$ cat config.mk
export PLATFORM = asap7
export DESIGN_NAME = serial_subtractor
export DESIGN_NICKNAME = d
export VERILOG_FILES = /design/src/rtl/serial_subtractor_pkg.sv /design/src/rtl/serial_subtractor_bit.sv /design/src/rtl/serial_subtractor.sv
export SDC_FILE = /design/constraint.sdc
export NUM_CORES = 1
export LEC_CHECK = 0
export ABC_AREA = 1
export BUFFER_PORTS_ARGS = -buffer_cell BUFx2_ASAP7_75t_R
export CAP_MARGIN = 15
export CORE_MARGIN = 1
export CORE_UTILIZATION = 50
export CORNER = TC
export CTS_BUF_LIST = BUFx8_ASAP7_75t_R
export DETAILED_ROUTE_END_ITERATION = 7
export PLACE_DENSITY = 0.78
export SETUP_SLACK_MARGIN = 20.0
export SYNTH_ARGS = -nofsm -noshare
export SYNTH_HDL_FRONTEND = slang
export SYNTH_SLANG_ARGS = --single-unit
export TNS_END_PERCENT = 20
$ cat constraint.sdc
# times in ps, capacitances in fF
create_clock -name clk -period 393 [get_ports clk]
set_input_delay 19.65 -clock clk [delete_from_list [all_inputs] [get_ports clk]]
set_output_delay 19.65 -clock clk [all_outputs]
set_load 1 [all_outputs]
$ cat src/rtl/serial_subtractor_pkg.sv
// Shared definitions for the bit-serial subtractor: FSM state encodings and the
// counter-width helper.
package serial_subtractor_pkg;

  typedef enum logic [1:0] {
    ST_IDLE  = 2'd0,
    ST_SHIFT = 2'd1,
    ST_DONE  = 2'd2
  } state_t;

  // Ceiling log2, used to size the bit counter from WIDTH.
  function automatic int clog2(input int value);
    int r;
    int v;
    r = 0;
    v = value - 1;
    while (v > 0) begin
      r = r + 1;
      v = v >> 1;
    end
    return r;
  endfunction

endpackage

$ cat src/rtl/serial_subtractor_bit.sv
// Single-bit full subtractor cell: difference and borrow-out of x - y - bin.
module full_subtractor_bit (
  input  logic x,
  input  logic y,
  input  logic bin,
  output logic d,
  output logic bout
);

  assign d    = x ^ y ^ bin;
  assign bout = (~x & y) | (~(x ^ y) & bin);

endmodule

$ cat src/rtl/serial_subtractor.sv
// Bit-serial WIDTH-bit unsigned subtractor: one full-subtractor cell reused over
// WIDTH cycles, LSB first, with a start/busy/done handshake.
module serial_subtractor
  import serial_subtractor_pkg::*;
#(
  parameter int WIDTH = 8
) (
  input  logic             clk,
  input  logic             rst_n,
  input  logic             start,
  input  logic [WIDTH-1:0] a,
  input  logic [WIDTH-1:0] b,
  output logic             busy,
  output logic             done,
  output logic [WIDTH-1:0] diff,
  output logic             borrow
);

  localparam int            CW   = clog2(WIDTH);
  localparam logic [CW-1:0] LAST = CW'(WIDTH - 1);

  state_t             r_state;
  logic [WIDTH-1:0]   r_sa;
  logic [WIDTH-1:0]   r_sb;
  logic [WIDTH-2:0]   r_sd;
  logic               r_bin;
  logic [CW-1:0]      r_cnt;
  logic               r_busy;
  logic               r_done;
  logic [WIDTH-1:0]   r_diff;
  logic               r_borrow;

  logic               w_d;
  logic               w_bout;
  logic [WIDTH-1:0]   w_sd_next;

  full_subtractor_bit u_bit (
    .x    (r_sa[0]),
    .y    (r_sb[0]),
    .bin  (r_bin),
    .d    (w_d),
    .bout (w_bout)
  );

  // Work register only keeps the WIDTH-1 bits already produced; the final
  // result is the current bit concatenated on top of them.
  assign w_sd_next = {w_d, r_sd};

  always_ff @(posedge clk) begin
    if (!rst_n) begin
      r_state  <= ST_IDLE;
      r_sa     <= '0;
      r_sb     <= '0;
      r_sd     <= '0;
      r_bin    <= 1'b0;
      r_cnt    <= '0;
      r_busy   <= 1'b0;
      r_done   <= 1'b0;
      r_diff   <= '0;
      r_borrow <= 1'b0;
    end else begin
      case (r_state)
        ST_IDLE: begin
          if (start) begin
            r_sa    <= a;
            r_sb    <= b;
            r_sd    <= '0;
            r_bin   <= 1'b0;
            r_cnt   <= '0;
            r_busy  <= 1'b1;
            r_state <= ST_SHIFT;
          end
        end
        ST_SHIFT: begin
          r_sa  <= r_sa >> 1;
          r_sb  <= r_sb >> 1;
          r_sd  <= w_sd_next[WIDTH-1:1];
          r_bin <= w_bout;
          r_cnt <= r_cnt + 1'b1;
          if (r_cnt == LAST) begin
            r_diff   <= w_sd_next;
            r_borrow <= w_bout;
            r_done   <= 1'b1;
            r_state  <= ST_DONE;
          end
        end
        ST_DONE: begin
          r_done  <= 1'b0;
          r_busy  <= 1'b0;
          r_state <= ST_IDLE;
        end
        default: begin
          r_state  <= ST_IDLE;
          r_busy   <= 1'b0;
          r_done   <= 1'b0;
          r_diff   <= '0;
          r_borrow <= 1'b0;
        end
      endcase
    end
  end

  assign busy   = r_busy;
  assign done   = r_done;
  assign diff   = r_diff;
  assign borrow = r_borrow;

endmodule

== After elaboration in Yosys (flattened, before gate mapping) ==
Index checks and enable logic that the tools add are counted.
Word-level totals
  register bits after elaboration: 40
Cells by class
  reduce and logical (&&, ||, !) cells: 8
  multiplexer cells: 21
  add/subtract/negate cells: 1
  equal/unequal tests: 5
  bitwise gates (word level): 10
Operators with widths (count)
  8-bit one-hot mux with 2 select lines: 3
  8-bit 2-to-1 mux: 3
  7-bit one-hot mux with 2 select lines: 1
  2-bit AND reduction: 5
  1-bit one-hot mux with 2 select lines: 4
  7-bit 2-to-1 mux: 1
  3-bit one-hot mux with 2 select lines: 1
  1-bit inverter: 5
  1-bit 2-to-1 mux: 4
  2-bit 2-to-1 mux: 2
  2-bit inequality test (second input constant): 2
  2-bit one-hot mux with 2 select lines: 1
  3-bit by 1-bit adder with 3-bit output (second input constant): 1
  3-bit == test (second input constant): 1
  3-bit 2-to-1 mux: 1
  1-bit bitwise AND: 2
  2-bit by 1-bit == test with 1-bit output (second input constant): 1
  2-bit == test (second input constant): 1
  2-bit logical NOT: 1
  2-bit nonzero test: 1
  2-bit OR reduction: 1
  1-bit XOR: 2
  1-bit OR: 1

== Longest topological paths before layout ==
Gate-level depths: netlist (run 1).
  depth in word-level cells: 6
  gate-level depth with buffers: 6
  mapped depth without buffers: 6

== Hierarchy ==
A second synthesis (run 1) with hierarchy kept.
Unflattened totals
  cell total of the unflattened synthesis: 228
  area, all modules: 29.583 um^2
Modules (own cells, without submodules)
  serial_subtractor: area an instance 29.233 um^2, instances 1, sequential area each 11.664 um^2, cells an instance 225
  full_subtractor_bit: area an instance 0.350 um^2, instances 1, sequential area each 0.000 um^2, cells an instance 3

== Least setup slack after synthesis (run 1) ==
OpenSTA, ideal clock, no wires.
  kind: flip-flop to flip-flop
  start point: reg r_state[0]
  end point: reg r_sb[3]
  data arrival time: 194.7 ps
  cell stages (with the launch flop): 7
  period minus slack after synthesis: 215.3 ps
  path slack: 177.7 ps
  cells stage by stage: DFFHQNx1 > INVx2 > OAI21x1 > BUFx3 > INVx2 > BUFx4f > AOI21x1
On the way
  word-level cells in the longest chain between the ends: 3
  elaborated cells between the ends (all ways): 6
RTL lines
  from (decl): RTL line serial_subtractor.sv:22  | state_t r_state;
  from (signal assigned): RTL line serial_subtractor.sv:51  | r_state <= ST_IDLE;
  from (signal assigned): RTL line serial_subtractor.sv:71  | r_state <= ST_SHIFT;
  from (signal assigned): RTL line serial_subtractor.sv:84  | r_state <= ST_DONE;
  2-bit by 1-bit == test with 1-bit output or 2-bit logical NOT (tied branches): RTL line serial_subtractor.sv:62  | case (r_state)
  2-bit nonzero test (no source line) or 2-bit inequality test (tied branches)
  2-bit AND reduction (no source line)
  to (signal assigned): RTL line serial_subtractor.sv:76  | r_sb <= r_sb >> 1;
  to (decl): RTL line serial_subtractor.sv:24  | logic [WIDTH-1:0] r_sb;
Several ways; a longest one is shown, not always the timed one.
A chain may end at the register's enable or synchronous reset.

== Worst setup path after layout (run 1) ==
  start point: reg r_state[0]
  end point: reg r_cnt[1]
On the way
  word-level cells in the longest chain between the ends: 3
  elaborated cells between the ends (all ways): 6
RTL lines
  2-bit by 1-bit == test with 1-bit output or 2-bit logical NOT (tied branches): RTL line serial_subtractor.sv:62
  2-bit nonzero test (no source line) or 2-bit inequality test (tied branches)
  2-bit AND reduction (no source line)
  to (signal assigned): RTL line serial_subtractor.sv:79  | r_cnt <= r_cnt + 1'b1;
  to (decl): RTL line serial_subtractor.sv:27  | logic [CW-1:0] r_cnt;
Several ways; a longest one is shown, not always the timed one.

==> results.yml, run 1 <==
cts:
  cts_resized: 0
  cts.clk_slew.worst_paths_ps: 15
  h-tree-depth: 2
  cts_root_buf: "BUFx8"
  clk_latency_ps: 47
  cts_setup_buffers: 0
  cts_buffers: 5
  cts_tree: "built"
  cts_sinks: 40
  clk_path_buf_depth: 2
  ctsHoldBuffers: 0
grt:
  m4_usage_pct: 2.74
  grt_overflow: 0
  grt_busiest_layer: "M2"
  grtUsageTotal_pct: 6.34
  grt_pass1_wl_um: 697
  gr-usage-m2_pct: 14.1
  use_m3_pct: 11.0
  grt_max_degree: 26
  grt_pass1_vias: 1636
finish:
  drive_gt1_share_pct: 31.0
  antenna_cells: 0
  final_nets: 248
  nFillCells: 288
  areaGrowthSynthToFinish_pct: 15.1
  instances_no_fill: 281
floorplanning:
  die_h_um: 9.29
  io_pins: 30
  initial_core_util_pct: 52.3
  num_rows: 26
  die_x_um: 9.29
  die-area_um2: 86.2
  core_area_um2: 50.8
critical_path:
  start_kind: "flip-flop"
  path_max_fanout: 19
  reg2reg_depth: 6
  required_ps: 437
  end_kind: "flip-flop"
  critPathKind: "reg -> reg"
  reg2reg_slack_ps: 132
  r2r-end: "r_cnt[1]"
  crit-reg2reg-launch: "r_state[0]"
  crit_arrival_ps: 305
worst_hold_path:
  hold_start: "rst_n"
  hp-class: "in -> reg"
  min_to: "r_cnt[2]"
  whs_path_depth: 3
run:
  drv_cap: 0
timing:
  rsz0062_at_grt: "false"
  max_freq_mhz: 3830
  setup_tns_ps: 0
  period_share_pct: 66.4
  hold_viol: 0
  drv_slew: 0
  fin_crit_ps: 261
  final-setup-viol-count: 0
  tightestPinTransition_ps: 116
  fin_worst_skew_ps: 1.82
  slew_headroom_pct: 63.6
yosys:
  ys_warn_count: 1
  synth_seq_cells: 40
  ys_types: 20
  syn_area_um2: 26.6
  yosys-top-cells-count: "40 x DFFHQNx1, 23 x AO21x1, 21 x INVx1"
  synth_nets: 221
  ys_top_cells_by_area: "DFFHQNx1 44%, AO21x1 7.6%, AOI21x1 7.5%, OA21x2 6.9%, NAND2x1 6.3%"
  yosysMostFrequentCell: "DFFHQNx1"
  synth_top_area_share_pct: 43.9
  synthesis.instances: 201
  avgSynthCellArea_um2: 0.132
  synth_ff_type: "DFFHQNx1"
  ys_seq_area_share_pct: 43.9
  async_flop_share_pct: 0
  yosysTopAreaCell: "DFFHQNx1"
placement:
  hpwlAfterDp_um: 285
  portBuffers: 29
  routabilityCongestion: 0.504
  place_inst: 273
power_and_ir_drop:
  cellPowerDensity_mw_per_mm2: 8850
  ir_drop_mv: 2.50
  power_mw: 0.271
  leakage_nw: 25.2
drt:
  vias: 1651
  firstDrtPassIters: 2
  via_per_inst: 5.88
  drc: 0
  ant_nets: 0
  wl_per_cell_um: 1.44
  drtIter0Drc: 51
  wl_um: 405
status:
  status: "finished clean"
## cells in the final DEF (no fill, tap or decap), drive strengths merged
cell type   n
DFFHQN     40
AO22        3
AND2       10
AOI21      17
AND3        2
FA          1
INV        26
NAND2      20
BUF        37
AND4        1
AO21       23
NAND3       4
OAI21      12
NOR2       15
OA21       18
## worst max-delay path, stage by stage (launching register included)
cell      delay [ps]
DFFHQNx1          73
INVx2             22
NAND2x2           43
BUFx3             53
NOR2x1            17
AO21x1            24
AND2x2            19
## how the worst max path moves through the flow
stage,from,end,slack [ps],cells past startpoint
2_1_floorplan,r_state[0],r_sb[3],178,6
3_3_place_gp,r_state[0],r_sa[2],139,6
3_5_place_dp,r_state[0],r_sa[2],135,6
5_1_grt,r_state[0],r_cnt[2],117,5
4_1_cts,r_state[0],r_cnt[2],132,5
6_report,r_state[0],r_cnt[1],132,6
## area by class of cell
class,instances,area [um2],share of cell area (%)
clock buffer,6,1.05,3.44
inverter,24,1.09,3.58
clock inverter,2,0.0875,0.286
timing repair buffer,31,2.29,7.49
tap,52,1.52,4.96
sequential,40,11.7,38.2
multi-input combinational,126,12.9,42.1
## state kept, by name, indices dropped and copies added (netlist names)
signal	count
r_sd	7
busy	1
r_bin	1
r_sb	8
r_sa	8
done	1
borrow	1
r_cnt	3
r_state	2
diff	8
## through the flow
| stage | setup WS [ps] | instance area, um2 | hold slack [ps] | util, % |
|---|---|---|---|---|
| final | 132 | 30.6 | 3.94 | 60.2 |
| after global routing | 117 | 30.6 | 4.13 | 60.2 |
| after CTS | 132 | 30.6 | 2.15 | 60.2 |
| after detailed placement | 135 | 29.4 | 51.8 | 57.9 |
| after global placement | 139 | 29.4 | 51.5 | 57.9 |
| after floorplan | 178 | 26.6 | 39.6 | - |
## metal layers
| layer | vias to the layer above | share of wire (%) | wire length, um |
|---|---|---|---|
| M1 | 703 | - | - |
| M2 | 856 | 42 | 169 |
| M3 | 65 | 45 | 183 |
| M4 | 27 | 6.4 | 26 |
| M5 | 0 | 6.4 | 26 |
| M6 | 0 | 0 | 0 |
| M7 | - | 0 | 0 |
## kinds of logic after synthesis
group                    after synthesis  share of synthesized area [%]
AO/OA/AOI/OAI                         73                           28.7
flip-flops                            40                           43.9
adder cells (fa/ha/maj)                1                          0.769
buffers and inverters                 35                           7.63
AND/OR/NAND/NOR                       52                           18.9
## power by group
group          total, mW  internal [mW]  switching (mW)  leakage, nW
registers          0.134          0.130         0.00421         8.90
clock network     0.0915         0.0527          0.0388         1.48
logic             0.0449         0.0188          0.0261         14.8
Note: power is estimated with default switching activity, not from simulation.
==> run 2, diff against run 1 <==
- ABC_AREA: 1 -> 0
- clock period: 393 -> 270 ps (I/O delays scaled with it)
==> results.yml, run 2 <==
finish:
  seqCellArea_um2: 11.7
  nFillCells: 270
  areaGrowthSynthToFinish_pct: 19.5
  drive_gt1_share_pct: 43.5
  final_nets: 242
  instances_no_fill: 275
  multi_input_area_um2: 12.0
  utilization_pct: 61.7
  antenna_cells: 0
  layout_common_cells: "40 x DFFHQNx1, 40 x BUFx2, 25 x INVx1"
critical_path:
  start_kind: "flip-flop"
  required_ps: 303
  critPathKind: "reg -> reg"
  crit_arrival_ps: 277
  path_max_fanout: 12
  end_kind: "flip-flop"
  reg2reg_slack_ps: 26
timing:
  fin_crit_ps: 244
  tightestPinTransition_ps: 84.3
  setup_tns_ps: 0
  period_share_pct: 90.2
  rsz0062_at_grt: "false"
  finalWorstSetupSlack_ps: 26.5
  hold_viol: 0
  final-setup-viol-count: 0
  fin_worst_skew_ps: 2.65
  slew_headroom_pct: 73.7
  drv_slew: 0
  max_freq_mhz: 4110
power_and_ir_drop:
  cellPowerDensity_mw_per_mm2: 11900
  power_mw: 0.366
  leakage_nw: 25.2
  ir_drop_mv: 2.92
drt:
  wl_um: 408
  drc: 0
  ant_nets: 0
  via_per_inst: 6.23
  drtIter0Drc: 37
  vias: 1712
  wl_per_cell_um: 1.48
  firstDrtPassIters: 2
yosys:
  avgSynthCellArea_um2: 0.144
  ys_types: 25
  async_flop_share_pct: 0
  synth_top_area_share_pct: 45.1
  yosysTopAreaCell: "DFFHQNx1"
  synthesis.instances: 179
  ys_seq_area_share_pct: 45.1
  synth_seq_cells: 40
  yosys-top-cells-count: "40 x DFFHQNx1, 24 x INVx1, 18 x OA21x2"
  ys_warn_count: 1
  synth_nets: 199
  ys_top_cells_by_area: "DFFHQNx1 45%, AOI221x1 8.7%, OAI22x1 8.5%, OA21x2 7.1%, AND2x2 5.1%"
  syn_area_um2: 25.9
  synth_ff_type: "DFFHQNx1"
  yosysMostFrequentCell: "DFFHQNx1"
grt:
  grt_pass1_vias: 1660
  grtUsageTotal_pct: 6.24
  grt_pass1_wl_um: 695
  grt_max_degree: 25
  grt_overflow: 0
placement:
  place_inst: 256
  hpwlAfterDp_um: 290
  routabilityCongestion: 0.493
  dp_slack_ps: 29.6
  portBuffers: 29
floorplanning:
  io_pins: 30
  die_x_um: 9.19
  die-area_um2: 84.5
  initial_core_util_pct: 51.7
  core_area_um2: 50.0
  num_rows: 26
  die_h_um: 9.19
cts:
  clk_latency_ps: 48
  cts_sinks: 40
  clk_path_buf_depth: 2
  cts_buffers: 5
  cts_setup_buffers: 0
  cts_root_buf: "BUFx8"
  cts.clk_slew.worst_paths_ps: 17
  cts_tree: "built"
  h-tree-depth: 2
run:
  drv_cap: 0
worst_hold_path:
  hp-class: "in -> reg"
status:
  status: "finished clean"
run 2: cell count changes after synthesis, moves of 5 or more:
cell	change
AND2x2	+5
AO21x1	-15
AOI21x1	-17
AOI221x1	+11
NAND2x1	-7
NOR2x1	-11
OAI21x1	-11
OAI22x1	+15
run 2: power breakdown:
part / internal (mW) / leakage, nW / total, mW / switching, mW
Combinational: 0.0245 / 15.0 / 0.0509 / 0.0265
Sequential: 0.185 / 8.90 / 0.190 / 0.00529
Clock: 0.0662 / 1.35 / 0.125 / 0.0587
run 2: logic make-up after synthesis:
logic type | share of synthesized area [%]
adder cells (fa/ha/maj) | 0.790
buffers and inverters | 8.63
AND/OR/NAND/NOR | 15.3
AO/OA/AOI/OAI | 30.2
flip-flops | 45.1
run 2: final timing paths:
path	cells after the start	endpoint	startpoint
worst max-delay path	5	r_sb[0]	r_state[0]
worst min-delay path	3	r_sb[7]	b[7]
worst max register to register	5	r_sb[0]	r_state[0]
worst min register to register	1	diff[7]	diff[7]
run 2: repair_timing:
item | CTS | global route
resized for setup | 0 | 1
endpoints found under the setup margin | 0 | 7
hold buffers | 11 | 0
endpoints found under the hold margin | 11 | 0
run 2: worst max-delay path, stage by stage, from the launching register on:
cell and delay [ps]:
DFFHQNx1 76, INVx5 21, OA21x2 45, BUFx3 41
OA21x2 26, AOI221x1 15
run 2: final cells by class:
class | instances | share of cell area [%]
Multi-Input combinational cell | 103 | 38.8
Sequential cell | 40 | 37.8
Timing Repair Buffer | 47 | 11.4
Tap cell | 52 | 4.91
Inverter | 25 | 3.73
Clock buffer | 5 | 2.83
Clock inverter | 3 | 0.567
run 2: per-layer routing:
metal	wire length [um]	part of all wire, %	vias to the layer above	GRT usage, %
M1	-	-	704	-
M2	158	39	910	13.4
M3	198	49	73	11.9
M4	26	6.4	25	2.39
M5	23	5.6	0	2.75
M6	0	0	0	0
M7	0	0	-	0
run 2: metrics by stage:
step	hold slack [ps]	cell area [um2]
floorplan	23.4	25.9
global placement	46.7	29.0
detailed placement	47.4	29.0
CTS	7.76	30.9
global route	6.61	30.9
finish	8.08	30.9
==> run 3, diff against run 2 <==
- PLACE_DENSITY: 0.78 -> 0.82
==> results.yml, run 3 (synthesis gave the netlist of run 2 again) <==
status:
  status: "finished clean"
critical_path:
  required_ps: 306
  crit-reg2reg-launch: "r_state[0]"
  path_max_fanout: 16
  crit_arrival_ps: 278
  reg2reg_depth: 5
  critPathKind: "reg -> reg"
  r2r-end: "r_sd[3]"
  end_kind: "flip-flop"
  start_kind: "flip-flop"
  reg2reg_slack_ps: 27
drt:
  via_per_inst: 6.08
  drc: 0
  firstDrtPassIters: 2
  ant_nets: 0
  wl_per_cell_um: 1.43
  wl_um: 394
  drtIter0Drc: 33
  vias: 1671
grt:
  grt_max_degree: 25
  grtUsageTotal_pct: 6.43
  grt_overflow: 0
  grt_pass1_vias: 1640
  grt_pass1_wl_um: 709
worst_hold_path:
  whs_path_depth: 3
  hp-class: "in -> reg"
  hold_start: "b[7]"
  min_to: "r_sb[7]"
finish:
  final_nets: 242
  drive_gt1_share_pct: 43.5
  nFillCells: 254
  antenna_cells: 0
  instances_no_fill: 275
  layout_common_cells: "40 x DFFHQNx1, 40 x BUFx2, 24 x INVx1"
  areaGrowthSynthToFinish_pct: 20.1
  utilization_pct: 62.0
timing:
  fin_crit_ps: 243
  setup_tns_ps: 0
  rsz0062_at_grt: "false"
  tightestPinTransition_ps: 93.4
  whs_ps: 7.08
  slew_headroom_pct: 70.8
  hold_viol: 0
  period_share_pct: 89.8
  drv_slew: 0
  final-setup-viol-count: 0
  fin_worst_skew_ps: 2.63
  max_freq_mhz: 4120
power_and_ir_drop:
  leakage_nw: 25.5
  cellPowerDensity_mw_per_mm2: 12100
  ir_drop_mv: 3.90
placement:
  hpwlAfterDp_um: 301
  place_inst: 256
  portBuffers: 29
  routabilityCongestion: 0.488
floorplanning:
  initial_core_util_pct: 51.7
  num_rows: 26
  core_area_um2: 50.0
  io_pins: 30
  die_h_um: 9.19
  die_x_um: 9.19
  die-area_um2: 84.5
cts:
  cts_sinks: 40
  cts_root_buf: "BUFx8"
  ctsHoldBuffers: 11
  clk_latency_ps: 48
  cts_setup_buffers: 0
  cts_resized: 0
  cts_buffers: 5
  cts.clk_slew.worst_paths_ps: 16
  cts_tree: "built"
  h-tree-depth: 2
  clk_path_buf_depth: 2
run:
  drv_cap: 0
## run 3: through the flow
stage	instance area [um2]	power, mW	worst slack, ps
6_report	31.0	0.376	27.5
5_1_grt	31.0	0.385	22.7
4_1_cts	31.0	0.378	31.2
3_5_place_dp	29.1	0.244	27.1
3_3_place_gp	29.1	0.244	33.2
2_1_floorplan	25.9	0.236	61.2
## run 3: layer usage
layer	wire length, um	global-route usage, %	vias up
M7	0	0	-
M6	0	0	0
M5	17	2.75	0
M4	27	2.39	22
M3	189	12.2	77
M2	160	14.1	868
M1	-	-	704
## run 3: final cells by class
class                           count  area [um2]  area share, %
Clock buffer                        6        1.05           3.38
Multi-Input combinational cell    103        12.0           38.5
Inverter                           25        1.15           3.71
Tap cell                           52        1.52           4.88
Sequential cell                    40        11.7           37.6
Clock inverter                      2       0.117          0.376
Timing Repair Buffer               47        3.59           11.6
## run 3: worst max-delay path, stage by stage, from the launching register on
cell      delay, ps
DFFHQNx1         76
INVx5            21
OA21x2           47
BUFx3            40
OAI22x1          16
AND2x2           24
## run 3: power by group
part           leakage, nW  total, mW  switching [mW]  internal, mW
combinational         15.0     0.0512          0.0264        0.0248
clock                 1.53      0.135          0.0576        0.0772
sequential            8.90      0.190         0.00527         0.185
total                 25.5      0.376          0.0892         0.287
## run 3: worst max-delay path by stage
stage | to | from | slack [ps] | cells after the start
after global placement | r_sd[4] | r_state[0] | 33 | 5
after floorplan | r_sb[5] | r_state[0] | 61 | 5
after global routing | r_sd[3] | r_state[0] | 23 | 5
after CTS | r_sd[0] | r_state[0] | 31 | 5
final | r_sd[3] | r_state[0] | 27 | 5
after detailed placement | r_sd[3] | r_state[0] | 27 | 5
